## config.mk

```make
export PLATFORM = asap7
export DESIGN_NAME = calc_arbiter_flat
export DESIGN_NICKNAME = d
export VERILOG_FILES = /design/src/rtl/calc_pkg.sv /design/src/rtl/calc_arbiter_if.sv /design/src/rtl/calc_alu.sv /design/src/rtl/calc_arbiter.sv /design/src/flat_wrapper.sv
export SDC_FILE = /design/constraint.sdc
export NUM_CORES = 1
export LEC_CHECK = 0
export BUFFER_PORTS_ARGS = -buffer_cell BUFx2_ASAP7_75t_R
export CORE_AREA = 1.2 1.2 6.8 9.2
export CORNER = BC
export DETAILED_ROUTE_END_ITERATION = 16
export DIE_AREA = 0 0 8 10.4
export PLACE_DENSITY = 0.83
export SLEW_MARGIN = 10
export SYNTH_ARGS = -nofsm -noshare
export SYNTH_HDL_FRONTEND = slang
export SYNTH_HIERARCHICAL = 1
export SYNTH_MINIMUM_KEEP_SIZE = 0
export SYNTH_SLANG_ARGS = --single-unit
```

## constraint.sdc

```tcl
# times in ps, capacitances in fF
create_clock -name clk -period 283 [get_ports clk]
set_input_delay 42.45 -clock clk [delete_from_list [all_inputs] [get_ports clk]]
set_output_delay 42.45 -clock clk [all_outputs]
set_load 0.5 [all_outputs]
```

## src/rtl/calc_pkg.sv

```systemverilog
// Shared types and widths for the two-requester calculator arbiter.
package calc_pkg;

  localparam int unsigned OPW  = 4;
  localparam int unsigned RESW = 8;
  localparam int unsigned NREQ = 2;

  typedef enum logic [1:0] {
    OP_ADD = 2'b00,
    OP_SUB = 2'b01,
    OP_AND = 2'b10,
    OP_MUL = 2'b11
  } op_e;

  typedef enum logic [1:0] {
    IDLE = 2'b00,
    EXEC = 2'b01,
    MUL  = 2'b10,
    RESP = 2'b11
  } state_e;

endpackage

```

## src/rtl/calc_arbiter_if.sv

```systemverilog
// Request/response handshake bundle between the input decoders, the arbiter and the output stage.
interface calc_arbiter_if;
  import calc_pkg::*;

  logic            req0_valid;
  op_e             req0_op;
  logic [OPW-1:0]  req0_a;
  logic [OPW-1:0]  req0_b;
  logic            req0_ready;

  logic            req1_valid;
  op_e             req1_op;
  logic [OPW-1:0]  req1_a;
  logic [OPW-1:0]  req1_b;
  logic            req1_ready;

  logic            rsp_valid;
  logic            rsp_ready;
  logic            rsp_id;
  logic [RESW-1:0] rsp_data;
  logic            rsp_err;

  // Requester/consumer side.
  modport master (
    output req0_valid, req0_op, req0_a, req0_b,
    input  req0_ready,
    output req1_valid, req1_op, req1_a, req1_b,
    input  req1_ready,
    input  rsp_valid, rsp_id, rsp_data, rsp_err,
    output rsp_ready
  );

  // Arbiter side.
  modport slave (
    input  req0_valid, req0_op, req0_a, req0_b,
    output req0_ready,
    input  req1_valid, req1_op, req1_a, req1_b,
    output req1_ready,
    output rsp_valid, rsp_id, rsp_data, rsp_err,
    input  rsp_ready
  );

endinterface

```

## src/rtl/calc_alu.sv

```systemverilog
// Combinational single-cycle ALU: ADD, SUB (mod 256) and AND on 4-bit operands.
module calc_alu
  import calc_pkg::*;
(
  input  op_e             op,
  input  logic [OPW-1:0]  a,
  input  logic [OPW-1:0]  b,
  output logic [RESW-1:0] res
);

  always_comb begin
    res = '0;
    unique case (op)
      OP_ADD:  res = {3'b000, {1'b0, a} + {1'b0, b}};
      OP_SUB:  res = {4'b0000, a} - {4'b0000, b};
      OP_AND:  res = {4'b0000, a & b};
      default: res = '0;
    endcase
  end

endmodule

```

## src/rtl/calc_arbiter.sv

```systemverilog
// Round-robin arbiter and op sequencer sharing one calculator datapath between two requesters.
// Define CALC_MUL_EN to build the shift-add multiplier; otherwise opcode 11 returns rsp_err.
module calc_arbiter
  import calc_pkg::*;
(
  input  logic          clk,
  input  logic          rst,
  calc_arbiter_if.slave bus
);

  state_e          state_q, state_d;
  logic            last_q, last_d;
  logic            id_q, id_d;
  op_e             op_q, op_d;
  logic [OPW-1:0]  a_q, a_d;
  logic [OPW-1:0]  b_q, b_d;
  logic [RESW-1:0] data_q, data_d;
  logic            err_q, err_d;

  logic            gnt_vld;
  logic            gnt_id;
  logic            idle;
  logic            accept;
  op_e             op_in;
  logic [RESW-1:0] alu_res;

`ifdef CALC_MUL_EN
  logic [1:0]      cnt_q, cnt_d;
  logic [RESW-1:0] acc_q, acc_d;
  logic [RESW-1:0] acc_next;
`endif

  // On a tie the requester that was not granted last wins.
  always_comb begin
    gnt_vld = bus.req0_valid | bus.req1_valid;
    gnt_id  = 1'b0;
    if (bus.req0_valid && bus.req1_valid) begin
      gnt_id = ~last_q;
    end else if (bus.req1_valid) begin
      gnt_id = 1'b1;
    end
  end

  assign idle           = (state_q == IDLE);
  assign accept         = idle & gnt_vld;
  assign bus.req0_ready = accept & ~gnt_id;
  assign bus.req1_ready = accept & gnt_id;
  assign op_in          = gnt_id ? bus.req1_op : bus.req0_op;

  assign bus.rsp_valid  = (state_q == RESP);
  assign bus.rsp_id     = id_q;
  assign bus.rsp_data   = data_q;
  assign bus.rsp_err    = err_q;

  calc_alu u_alu (
    .op  (op_q),
    .a   (a_q),
    .b   (b_q),
    .res (alu_res)
  );

`ifdef CALC_MUL_EN
  assign acc_next = acc_q + (b_q[cnt_q] ? ({4'b0000, a_q} << cnt_q) : '0);
`endif

  always_comb begin
    state_d = state_q;
    last_d  = last_q;
    id_d    = id_q;
    op_d    = op_q;
    a_d     = a_q;
    b_d     = b_q;
    data_d  = data_q;
    err_d   = err_q;
`ifdef CALC_MUL_EN
    cnt_d   = cnt_q;
    acc_d   = acc_q;
`endif
    case (state_q)
      IDLE: begin
        if (accept) begin
          last_d  = gnt_id;
          id_d    = gnt_id;
          op_d    = op_in;
          a_d     = gnt_id ? bus.req1_a : bus.req0_a;
          b_d     = gnt_id ? bus.req1_b : bus.req0_b;
          state_d = EXEC;
`ifdef CALC_MUL_EN
          if (op_in == OP_MUL) begin
            state_d = MUL;
            cnt_d   = '0;
            acc_d   = '0;
          end
`endif
        end
      end
      EXEC: begin
        // Only an unsupported multiply can reach EXEC with OP_MUL.
        err_d   = (op_q == OP_MUL);
        data_d  = (op_q == OP_MUL) ? '0 : alu_res;
        state_d = RESP;
      end
`ifdef CALC_MUL_EN
      MUL: begin
        acc_d = acc_next;
        cnt_d = cnt_q + 2'd1;
        if (cnt_q == 2'd3) begin
          data_d  = acc_next;
          err_d   = 1'b0;
          state_d = RESP;
        end
      end
`endif
      RESP: begin
        if (bus.rsp_ready) begin
          state_d = IDLE;
        end
      end
      default: state_d = IDLE;
    endcase
  end

  always_ff @(posedge clk) begin
    if (rst) begin
      state_q <= IDLE;
      last_q  <= 1'b1;
      id_q    <= 1'b0;
      op_q    <= OP_ADD;
      a_q     <= '0;
      b_q     <= '0;
      data_q  <= '0;
      err_q   <= 1'b0;
`ifdef CALC_MUL_EN
      cnt_q   <= '0;
      acc_q   <= '0;
`endif
    end else begin
      state_q <= state_d;
      last_q  <= last_d;
      id_q    <= id_d;
      op_q    <= op_d;
      a_q     <= a_d;
      b_q     <= b_d;
      data_q  <= data_d;
      err_q   <= err_d;
`ifdef CALC_MUL_EN
      cnt_q   <= cnt_d;
      acc_q   <= acc_d;
`endif
    end
  end

endmodule
```

## src/flat_wrapper.sv

```systemverilog
// flat-port wrapper written by rule: the top's interface ports become plain ports
module calc_arbiter_flat import calc_pkg::*;
  (clk, rst, bus_req0_valid, bus_req0_op, bus_req0_a, bus_req0_b, bus_req0_ready, bus_req1_valid, bus_req1_op, bus_req1_a, bus_req1_b, bus_req1_ready, bus_rsp_valid, bus_rsp_id, bus_rsp_data, bus_rsp_err, bus_rsp_ready);
  calc_arbiter_if bus_i ();
  input  logic clk;
  input  logic rst;
  input wire logic [$bits(bus_i.req0_valid)-1:0] bus_req0_valid;
  input wire logic [$bits(bus_i.req0_op)-1:0] bus_req0_op;
  input wire logic [$bits(bus_i.req0_a)-1:0] bus_req0_a;
  input wire logic [$bits(bus_i.req0_b)-1:0] bus_req0_b;
  output wire logic [$bits(bus_i.req0_ready)-1:0] bus_req0_ready;
  input wire logic [$bits(bus_i.req1_valid)-1:0] bus_req1_valid;
  input wire logic [$bits(bus_i.req1_op)-1:0] bus_req1_op;
  input wire logic [$bits(bus_i.req1_a)-1:0] bus_req1_a;
  input wire logic [$bits(bus_i.req1_b)-1:0] bus_req1_b;
  output wire logic [$bits(bus_i.req1_ready)-1:0] bus_req1_ready;
  output wire logic [$bits(bus_i.rsp_valid)-1:0] bus_rsp_valid;
  output wire logic [$bits(bus_i.rsp_id)-1:0] bus_rsp_id;
  output wire logic [$bits(bus_i.rsp_data)-1:0] bus_rsp_data;
  output wire logic [$bits(bus_i.rsp_err)-1:0] bus_rsp_err;
  input wire logic [$bits(bus_i.rsp_ready)-1:0] bus_rsp_ready;
  assign bus_i.req0_valid = bus_req0_valid;
  assign bus_i.req0_op = bus_req0_op;
  assign bus_i.req0_a = bus_req0_a;
  assign bus_i.req0_b = bus_req0_b;
  assign bus_req0_ready = bus_i.req0_ready;
  assign bus_i.req1_valid = bus_req1_valid;
  assign bus_i.req1_op = bus_req1_op;
  assign bus_i.req1_a = bus_req1_a;
  assign bus_i.req1_b = bus_req1_b;
  assign bus_req1_ready = bus_i.req1_ready;
  assign bus_rsp_valid = bus_i.rsp_valid;
  assign bus_rsp_id = bus_i.rsp_id;
  assign bus_rsp_data = bus_i.rsp_data;
  assign bus_rsp_err = bus_i.rsp_err;
  assign bus_i.rsp_ready = bus_rsp_ready;
  calc_arbiter u_core (.clk(clk), .rst(rst), .bus(bus_i));
endmodule
```

**Word level (Yosys, flattened, before mapping)**

Cells that the tools add are included.

- Output and inout bits: 13
- Input port bits: 25
- Register bits after elaboration: 23
- Logic and storage cells: 39

- Multiplexer cells: 10
- Reductions and logical operators: 5
- Equal/unequal tests: 7
- Bitwise logic cells: 7
- Add/sub/neg operators: 2

Operators by type and width:

| cell | number |
|---|---|
| one-hot mux 8 bit (3 select lines) | 1 |
| 2-to-1 mux 4 bit | 2 |
| 2-to-1 mux 8 bit | 1 |
| equality test 2 bit, second input constant | 3 |
| 2-to-1 mux 2 bit | 3 |
| one-hot mux 2 bit (3 select lines) | 1 |
| adder 4 x 4 -> 5 bit | 1 |
| subtractor 4 x 4 -> 5 bit | 1 |
| bitwise AND 4 bit | 1 |
| equality test 2 x 1 -> 1 bit, second input constant | 2 |
| zero test 2 bit | 2 |
| AND reduction 2 bit | 2 |
| bitwise AND 1 bit | 3 |
| 2-to-1 mux 1 bit | 2 |
| inequality test 2 x 1 -> 1 bit, second input constant | 1 |
| inequality test 2 bit, second input constant | 1 |
| inverter 1 bit | 2 |
| logical AND 1 bit | 1 |
| bitwise OR 1 bit | 1 |

**Depth between registers and ports, before layout**

Gate-level depths: netlist of run 1.

- Depth in word-level cells: 4
- Depth in mapped cells: 10
- Gate-level depth less buffers: 10

**Hierarchy**

Netlist of run 1, hierarchy kept.

Modules (own cells, without submodules):

| module | area each (um^2) | seq. area each (um^2) | cells an instance | instances |
|---|---|---|---|---|
| calc_arbiter | 16.082 | 6.707 | 126 | 1 |
| calc_alu | 6.882 | 0.000 | 60 | 1 |

**Worst setup path after synthesis of run 1**

OpenSTA, ideal clock, no wires.

- Path type: flip-flop to flip-flop
- Start: register u_core.b_q[0]
- End: register u_core.data_q[3], in the netlist u_core/bus.rsp_data[3]
- Cell stages (with the launch flop): 11
- Arrival: 228.4 ps
- Setup time: 15.0 ps
- Path buffers: 0
- Slack: 39.6 ps
- Required time: 268.0 ps
- Clock period less this slack: 243.4 ps
- Cell sequence: DFFHQNx1 -> INVx1 -> AND2x2 -> FAx1 -> FAx1 -> XOR2x2 -> AND3x1 -> OA21x2 -> OR4x1 -> AO22x1 -> AND2x2

- Longest elaborated chain between the ends: 3
- Elaborated cells on any way between the ends: 4
- Those cells by class: add/sub (2); mux (2)

RTL lines:

| item | line | text |
|---|---|---|
| start: declaration | calc_arbiter.sv:16 | `logic [OPW-1:0] b_q, b_d;` |
| start signal: assignment | calc_arbiter.sv:130 | `b_q <= '0;` |
| start signal: assignment | calc_arbiter.sv:143 | `b_q <= b_d;` |
| subtractor 4 x 4 -> 5 bit / adder 4 x 4 -> 5 bit (equally long branches) | calc_alu.sv:15, calc_alu.sv:14 |  |
| one-hot mux 8 bit (3 select lines) (*) | calc_alu.sv:13 | `unique case (op)` |
| net u_core.alu_res[3] | calc_arbiter.sv:25 | `logic [RESW-1:0] alu_res;` |
| 2-to-1 mux 8 bit (*) | calc_arbiter.sv:100 | `data_d = (op_q == OP_MUL) ? '0 : alu_res;` |
| end signal: assignment | calc_arbiter.sv:144 | `data_q <= data_d;` |
| end: declaration | calc_arbiter.sv:17 | `logic [RESW-1:0] data_q, data_d;` |

Mark *: on every way through the listed nets, which the timed path passes. The rest lies on a longest branch.
A chain may end at the register's enable or synchronous reset.

**Final worst setup path of run 1**

Same ends and word-level chain as after synthesis.

==> run metrics, run 1 <==
outcome complete, no violations; length of the first detailed-routing pass in iterations 3; drt initial violations 31; gate count after technology mapping about 190; clock-pin transition on the worst setup and hold timing paths roughly 32 ps; Fmax ~4000 MHz; portion of synthesized cell area occupied by the leading cell type 0.292; Nets 244; horizontal die dimension 8 um; Initial Utilization 0.532; most frequent standard cell in the layout excluding fill and tap cells BUFx2_ASAP7_75t_R; mean number of vias per cell around 6.3; Worst Clk Skew around 3.7 ps; adder-cell share of the synthesized area 0.0324; Slew HR 0.685; final core utilization 0.616; final setup TNS 0 ps; fraction of final layout cells sized beyond drive strength 1 0.530; I/O Buffers 37; GPL Wtd Cong ~0.47; post-synthesis net count approximately 210; PD cells 14600 mW/mm2; # Max-Cap Violations 0; Bufs and invs on worst path 1; Setup WS post-layout 30.9 ps; Cell Rows 29; clock tree sinks 23; final cycle utilization of the critical path 0.891; Num CTS Buffers 3; die height about 10 um; most area-hungry cell type in the Yosys netlist DFFHQNx1_ASAP7_75t_R; Setup crit start kind flip-flop; count of distinct cell types in the synthesized netlist 38; pre-CTS WS between 30 and 40 ps; clock latency on the worst-skew pair around 37 ps; CP max stage cell DFFHQNx1_ASAP7_75t_R; part of the Yosys area used for sequential elements 0.292; final critical path time including I/O delays and setup between 200 and 300 ps; endpoint kind of the worst setup timing path flip-flop; Post-DRT Antenna Nets 0; DIE AREA around 83 um2; setup violators final 0; core outline area 43.1 um2; dominant delay contributor by cell family on the critical path simple AND/OR/NAND/NOR gates; leakage power of the design ~17 nW; max-slew violation count 0; via count of the first global-routing pass about 1.6k; dominant combinational cell family by area after synthesis compound AO/OA/AOI/OAI gates; delay of the slowest cell on the worst path 38 ps; number of diodes 0; # resized after CTS 0; crit path max fanout 7; Post-route DRC 0; growth of design area from synthesis to finish 15.6%; synthesis warning total 34; Required @ worst endpoint about 310 ps; first-pass GRT wire length roughly 700 um; detailed-placement wirelength estimate 345 um; Worst Tran Pin Value 101 ps; worst reg-to-reg setup slack 31 ps; register bit count reported by yosys 23; maximum number of pins on one net before global-route repair 22; final-report hold violation count 0; H-tree Lvls 1; overall via count from detail_route 1707; overall overflow remaining after global route 0; simple logic cell fraction of the synthesized area 0.175; post-synthesis share of cell area spent on xor and xnor gates 0.0279; routed wire length per instance approximately 1.5 um; average instance area after synthesis roughly 0.12 um2; Top-Level Pins 38; worst voltage drop across the vdd grid approximately 5.5 mV; RSZ-0062 raised after global routing no; Compound-Gate Fraction of Synth Area 0.345; hold_buf cts 0; Longest Clk Path Bufs 2; Worst Setup Path Type flip-flop to flip-flop; post-CTS setup buffers 0; Worst EP arrival approximately 280 ps; clock tree from TritonCTS built; kind of path behind the tightest hold check input pin to flip-flop; clock root buffer BUFx2_ASAP7_75t_R; Final Routed Wirelength around 420 um; Design Power 389 uW; cell area after synthesis about 23 um2; worst-path cell chain INVx1, AND2x2, FAx1, FAx1, XOR2x2, AND3x1, OA21x2, OR4x1, AO22x1, AND2x2; commonest cells after routing, fill and taps aside BUFx2_ASAP7_75t_R, INVx1_ASAP7_75t_R, DFFHQNx1_ASAP7_75t_R; main area contributors after synthesis DFFHQNx1_ASAP7_75t_R, OA21x2_ASAP7_75t_R, OA211x2_ASAP7_75t_R; GRT Util Overall 0.0626
## per-layer routing
layer | up-vias | wire length [um] | GRT usage
M2 | 908 | 144 | 0.113
M4 | 21 | 32 | 0.0235
M7 | - | 0 | 0
M6 | 0 | 0 | 0
M1 | 692 | - | -
M5 | 0 | 18 | 0.0249
M3 | 86 | 227 | 0.140
## flip-flops by register name, indices dropped and copies added (netlist names)
signal / flops
u_core/a_q: 4
u_core/b_q: 4
u_core/bus.rsp_data: 8
u_core/bus.rsp_err: 1
u_core/bus.rsp_id: 1
u_core/last_q: 1
u_core/op_q: 2
u_core/state_q: 2
## cell families (layout without fill, tap and decap cells)
| group | after synthesis | in the layout |
|---|---|---|
| AO/OA/AOI/OAI | 69 | 69 |
| XOR/XNOR | 4 | 4 |
| adder cells (fa/ha/maj) | 4 | 4 |
| buffers and inverters | 45 | 74 |
| flip-flops | 23 | 23 |
| AND/OR/NAND/NOR | 41 | 41 |
## final timing paths
| check | startpoint | end | cells past startpoint |
|---|---|---|---|
| worst min register to register | u_core/bus.rsp_err | u_core/bus.rsp_err | 1 |
| worst max-delay path | u_core/b_q[0] | u_core/bus.rsp_data[3] | 10 |
| worst min-delay path | rst | u_core/bus.rsp_err | 2 |
| worst max register to register | u_core/b_q[0] | u_core/bus.rsp_data[3] | 10 |
## power breakdown
group	leakage, nW	internal (mW)	switching [mW]
Combinational	12.5	0.0833	0.0763
Sequential	3.71	0.142	0.00786
Clock	0.359	0.0386	0.0407
## cell usage after synthesis (all sizes together)
cell	n
INV	33
DFFHQN	23
OA21	20
AND2	16
AO21	14
OA211	13
BUF	12
AO22	10
NAND2	6
NOR2	5
AND3	3
AND4	3
FA	3
OR2	3
OR3	3
XNOR2	3
AO221	2
AO32	2
AOI211	2
OAI21	2
AND5	1
AO211	1
AO222	1
AO33	1
AOI22	1
MAJ	1
OR4	1
XOR2	1
## per-stage QoR
step,hold WS [ps],std cells,area [um2]
floorplan,37.7,186,23.0
global placement,40.2,269,26.1
detailed placement,40.5,269,26.1
CTS,11.0,273,26.6
global route,10.1,273,26.6
finish,11.6,273,26.6
## worst reg2reg max path, delay by kind of cell (launching register included)
kind                       cells  stage delay [ps]
AOI/OAI and AO/OA              2               31
xor gates and xnor gates       1               34
adders and majority gates      2               57
buffers and inverters          1               21
DFF                            1               38
and+or+nand+nor                4               65
## cell type report
class | instances | area [um2]
Fill cell | 224 | 16.6
Tap cell | 58 | 1.69
Timing Repair Buffer | 37 | 2.70
Clock buffer | 4 | 0.452
Inverter | 33 | 1.66
Sequential cell | 23 | 6.71
Multi-Input combinational cell | 118 | 13.3
Power figures use the tool's default switching activity.
==> run 2, diff against run 1 <==
Settings changed: BUFFER_PORTS_ARGS -buffer_cell BUFx2_ASAP7_75t_R to -buffer_cell BUFx3_ASAP7_75t_R, CORE_AREA 1.2 1.2 6.8 9.2 to 1.2 1.2 6.4 8.6, DIE_AREA 0 0 8 10.4 to 0 0 7.6 9.8, SYNTH_HIERARCHICAL 1 to default, SYNTH_MINIMUM_KEEP_SIZE 0 to default.
==> run metrics, run 2 <==
outcome complete, no violations; delay of the slowest cell on the worst path 55 ps (+17 ps); Placed Cells 234 (-13%); final setup TNS 0 ps (unchanged); crit path max fanout 12 (+5); post-CTS setup buffers 0 (unchanged); Num CTS Buffers 3 (unchanged); Critical Path Start u_core.state_q[1]; Most used DFF post-synth DFFHQNx1_ASAP7_75t_R; grt peak-use layer M3; Worst EP arrival 199 ps (-84 ps); core outline area 36.0 um2 (-16%); Initial Utilization 0.537 (+0.00440); count of cells along the worst register-to-register path 8 (-2); Bufs and invs on worst path 2 (+1); max-slew violation count 0 (unchanged); drt initial violations 31 (unchanged); Top-Level Pins 38 (unchanged); endpoint of the lowest-slack register-to-register path u_core.bus.rsp_data[3]; I/O Buffers 37 (unchanged); Worst Clk Skew 2.66 ps (-1.01 ps); ranking of synthesized cells by instance count INVx1_ASAP7_75t_R, DFFHQNx1_ASAP7_75t_R, OA21x2_ASAP7_75t_R; commonest cells after routing, fill and taps aside BUFx3_ASAP7_75t_R, INVx1_ASAP7_75t_R, DFFHQNx1_ASAP7_75t_R; GRT Util Overall 0.0619 (-0.000685); Post-route DRC 0 (unchanged); R2R Path Start u_core.b_q[0]; dominant delay contributor by cell family on the critical path flip-flops; horizontal die dimension 7.60 um (-5.0%); max FFs per register 6 (-2); Longest Clk Path Bufs 2 (unchanged); portion of synthesized cell area occupied by the leading cell type 0.317 (+0.0247); growth of design area from synthesis to finish 21.9%; Worst path depth 4 (-6); main area contributors after synthesis DFFHQNx1_ASAP7_75t_R, OA21x2_ASAP7_75t_R, AO22x1_ASAP7_75t_R; clock latency on the worst-skew pair 35 ps (-2 ps); # Max-Cap Violations 0 (unchanged); share of synthesized flip-flops with an asynchronous set or reset 0 (unchanged); worst reg-to-reg setup slack 51 ps (+20 ps); die height 9.80 um (-5.8%); length of the first detailed-routing pass in iterations 2 (-1); H-tree Lvls 1 (unchanged); Post-DRT Antenna Nets 0 (unchanged); synthesis warning total 1 (-97%); Slew HR 0.738 (+0.0527); number of diodes 0 (unchanged); startpoint of the tightest hold check path rst; clock root buffer BUFx2_ASAP7_75t_R; hold_buf cts 0 (unchanged); GPL Wtd Cong 0.464 (-1.5%); count of distinct cell types in the synthesized netlist 31 (-18%); fin cells 238 (-13%); most frequent standard cell in the layout excluding fill and tap cells BUFx3_ASAP7_75t_R; clock-pin transition on the worst setup and hold timing paths 27 ps (-6 ps); final-report hold violation count 0 (unchanged); Setup crit start kind flip-flop; Worst Setup Path Type flip-flop to primary output; endpoint kind of the worst setup timing path primary output; average instance area after synthesis 0.126 um2 (+1.7%); end point of the critical path bus_req0_ready; detailed-placement wirelength estimate 313 um (-9.4%); M4 Use GR 0.0221 (-0.00134); final cycle utilization of the critical path 0.854 (-0.0372); Fillers 209 (-6.7%); final critical path time including I/O delays and setup 242 ps (-10.5 ps); wire length on M4 33 um (+3.1%); cell area after synthesis 19.3 um2 (-16%); global-route track usage on M3 0.137 (-0.00310); most frequent cell after synthesis INVx1_ASAP7_75t_R; gate count after technology mapping 154 (-17%); kind of path behind the tightest hold check input pin to flip-flop; most area-hungry cell type in the Yosys netlist DFFHQNx1_ASAP7_75t_R; CP max stage cell DFFHQNx1_ASAP7_75t_R; RSZ-0062 raised after global routing no; M3 Wirelength 200 um (-12%); footprint of the multi-input gates 11.3 um2 (-15%); area of all sequential standard cells 6.12 um2 (-8.7%); PD cells 13300 mW/mm2 (-9.2%); setup violators final 0 (unchanged); clock tree sinks 21 (-8.7%); via count of the first global-routing pass 1404 (-15%); overall overflow remaining after global route 0 (unchanged); fraction of final layout cells sized beyond drive strength 1 0.462 (-0.0679); Nets 215 (-12%); first-pass GRT wire length 608 um (-13%); post-synthesis net count 182 (-15%); Final Routed Wirelength 372 um (-12%); worst voltage drop across the vdd grid 4.59 mV (-17%); register bit count reported by yosys 21 (-8.7%); clock tree from TritonCTS built; leakage power of the design 14.0 nW (-16%); DIE AREA 74.5 um2 (-10%); Fmax 4140 MHz (+4.4%); maximum number of pins on one net before global-route repair 18 (-18%); # resized after CTS 0 (unchanged); worst-path cell chain OA211x2, INVx2, NOR2x2, BUFx3; Required @ worst endpoint 241 ps (-73 ps); routed wire length per instance 1.56 um (+0.88%); Worst Tran Pin Value 83.9 ps (-16.9 ps); M2 usage 0.113 (+0.000169); part of the Yosys area used for sequential elements 0.317 (+0.0247); Hold Crit Depth 2 (unchanged); wire length on M2 121 um (-16%); Cell Rows 26 (-10%); tightest hold margin 14.6 ps (+3.05 ps); overall via count from detail_route 1436 (-16%); mean number of vias per cell 6.03 (-3.5%)
-- run 2: cell count changes in the layout (fill, tap and decap cells not counted), sizes merged, moves of 3 or more --
cell   delta
NOR2     +10
AO21      -9
INV       -8
AND2      -7
OA211     -4
NAND2     -3
OA21      -3
-- run 2: where the power goes --
| group | total [mW] | internal, mW | switching (mW) |
|---|---|---|---|
| sequential | 0.146 | 0.130 | 0.0164 |
| combinational | 0.113 | 0.0636 | 0.0493 |
| clock | 0.0541 | 0.0190 | 0.0351 |
-- run 2: how the worst min path moves through the flow --
stage	slack [ps]	end
3_5_place_dp	40	u_core.bus.rsp_data[1]
4_1_cts	15	u_core.bus.rsp_data[1]
2_1_floorplan	38	u_core.bus.rsp_data[1]
6_report	15	u_core.bus.rsp_data[1]
3_3_place_gp	40	u_core.bus.rsp_data[1]
5_1_grt	14	u_core.bus.rsp_data[1]
-- run 2: kinds of logic after synthesis --
| kind of cell | count (synthesis) | synth area share |
|---|---|---|
| compound gates | 51 | 0.323 |
| xor+xnor | 3 | 0.0249 |
| fa+ha+maj | 5 | 0.0452 |
| buf+inv | 34 | 0.0995 |
| flops | 21 | 0.317 |
| simple gates | 40 | 0.191 |
-- run 2: worst reg2reg max path: cells and delay by family, from the launching register on --
family	cells	stage delay, ps
AOI/OAI and AO/OA	4	72
adders and majority gates	2	58
DFF	1	56
and+or+nand+nor	1	20
buffers and inverters	1	19
-- run 2: through the flow --
step	util	total power [mW]	cell area [um2]	worst slack, ps
finish	0.654	0.313	23.6	41.4
global route	0.654	0.323	23.6	35.0
CTS	0.654	0.313	23.6	43.2
detailed placement	0.646	0.263	23.3	51.0
global placement	0.646	0.260	23.3	59.0
floorplan	-	0.241	19.3	64.6
-- run 2: layer usage --
layer  up-vias  part of all wire
M1         584                 -
M2         751              0.33
M3          84              0.54
M4          17             0.089
M5           0             0.048
M6           0                 0
M7           -                 0
-- run 2: area by class of cell --
type	instances	share of cell area
Tap cell	52	0.0644
Multi-Input combinational cell	99	0.479
Clock buffer	4	0.0124
Inverter	25	0.0470
Sequential cell	21	0.260
Timing Repair Buffer	37	0.137
==> run 3, diff against run 2 <==
Clock period 283 ps to 245 ps, I/O delays scaled along.
==> run metrics, run 3 (synthesis gave the netlist of run 2 again) <==
Post-DRT Antenna Nets 0 (unchanged); Placed Cells 238 (+1.7%); Post-route DRC 0 (unchanged); number of diodes 0 (unchanged); via count of the first global-routing pass 1460 (+4.0%); fin cells 242 (+1.7%); most frequent standard cell in the layout excluding fill and tap cells BUFx3_ASAP7_75t_R; post-CTS setup buffers 0 (unchanged); final core utilization 0.664 (+0.00972); overall overflow remaining after global route 0 (unchanged); detailed-placement wirelength estimate 303 um (-3.1%); clock latency on the worst-skew pair 35 ps (about the same); final setup TNS 0 ps (unchanged); Longest Clk Path Bufs 2 (unchanged); Worst Setup Path Type flip-flop to primary output; H-tree Lvls 1 (unchanged); clock-pin transition on the worst setup and hold timing paths 26 ps (about the same); Slew HR 0.827 (+0.0894); crit path max fanout 12 (unchanged); net switching share of the total power 0.316 (-0.00556); mean number of vias per cell 5.78 (-4.2%); Required @ worst endpoint 208 ps (-32 ps); commonest cells after routing, fill and taps aside BUFx3_ASAP7_75t_R, INVx1_ASAP7_75t_R, DFFHQNx1_ASAP7_75t_R; Initial Utilization 0.537 (unchanged); die height 9.80 um (unchanged); P_sw 115 uW (+14%); Num CTS Buffers 3 (unchanged); maximum number of pins on one net before global-route repair 17 (-1); clock tree from TritonCTS built; Fmax about 4300 MHz; first-pass GRT wire length 605 um (-0.49%); sequential group share of total power 0.458 (-0.009); Cell Rows 26 (unchanged); I/O Buffers 37 (unchanged); max FFs per register 6 (unchanged); kind of path behind the tightest hold check input pin to flip-flop; GRT Util Overall 0.0617 (-0.000213); Design Power 362 uW (+16%); Worst EP arrival 198 ps (about the same); overall via count from detail_route 1399 (-2.6%); PD cells 15200 mW/mm2 (+14%); horizontal die dimension 7.60 um (unchanged); leakage power of the design 14.5 nW (+3.1%); M3 Wirelength 175 um (-13%); Worst Tran Pin Value 55.3 ps (-28.6 ps); worst-path cell chain OA211x2, INVx2, NOR2x2, BUFx3; internal power contribution 248 uW (+17%); routed wire length per instance 1.44 um (-7.7%); Nets 219 (+1.9%); final cycle utilization of the critical path 0.959; hold_buf cts 0 (unchanged); post-placement cell area 23.6 um2 (+1.5%); delay of the slowest cell on the worst path 54 ps (about the same); worst reg-to-reg setup slack 23 ps (-28 ps); Worst Clk Skew 2.30 ps (-0.359 ps); wire length on M4 30 um (-9.1%); GPL Wtd Cong 0.472 (+1.6%); RSZ-0062 raised after global routing no; tightest hold margin 8.88 ps (-5.72 ps); final critical path time including I/O delays and setup 235 ps; combinational cell fraction of total power 0.373 (+0.012); CP max stage cell DFFHQNx1_ASAP7_75t_R; pre-CTS WS 22.2 ps (-28.8 ps); setup violators final 0 (unchanged); core outline area 36.0 um2 (unchanged); worst voltage drop across the vdd grid 5.38 mV (+17%); Top-Level Pins 38 (unchanged); DIE AREA 74.5 um2 (unchanged); drt initial violations 35 (+13%); length of the first detailed-routing pass in iterations 3 (+1); # resized after CTS 0 (unchanged); final-report hold violation count 0 (unchanged); Setup crit start kind flip-flop; outcome complete, no violations; cell area after layout 23.9 um2 (+1.5%); max-slew violation count 0 (unchanged); endpoint kind of the worst setup timing path primary output; Final Routed Wirelength 349 um (-6.2%); clock tree sinks 21 (unchanged); wire length on M2 119 um (-1.7%); clock root buffer BUFx2_ASAP7_75t_R; clock share of power 0.169 (-0.004); growth of design area from synthesis to finish 23.7%; # Max-Cap Violations 0 (unchanged); fraction of final layout cells sized beyond drive strength 1 0.474 (+0.0113); Setup WS post-layout 10.1 ps (-31.3 ps)
run 3: layout make-up:
cell class | instances | area [um2]
repair buffers | 41 | 3.59
flip-flops and latches | 21 | 6.12
well taps | 52 | 1.52
clock buffers | 4 | 0.292
inverters | 25 | 1.11
multi-input cells | 99 | 11.3
fillers | 207 | 12.1
run 3: final timing paths:
path / startpoint / endpoint / cells past startpoint
setup / recovery: u_core.state_q[1] / bus_req0_ready / 4
setup reg to reg: u_core.a_q[0] / u_core.bus.rsp_data[3] / 8
hold / removal: rst / u_core.bus.rsp_data[1] / 2
hold reg to reg: u_core.bus.rsp_data[1] / u_core.bus.rsp_data[1] / 1
run 3: critical path, delay by kind of cell (launching register included):
kind,cells,cell delay (ps)
compound gates,1,54
buf+inv,2,33
flops,1,54
simple gates,1,17
run 3: power by group through the flow:
stage,combinational (mW),clock (mW),sequential (mW)
finish,0.135,0.0614,0.166
global route,0.143,0.0652,0.167
CTS,0.136,0.0621,0.166
detailed placement,0.136,0,0.171
global placement,0.133,0,0.171
floorplan,0.110,0,0.168
run 3: metal layers:
metal | part of all wire | track usage | up-vias
M1 | - | - | 593
M3 | 0.50 | 0.126 | 68
M5 | 0.066 | 0.0329 | 0
M6 | 0 | 0 | 0
M4 | 0.086 | 0.0221 | 18
M7 | 0 | 0 | -
M2 | 0.34 | 0.119 | 720
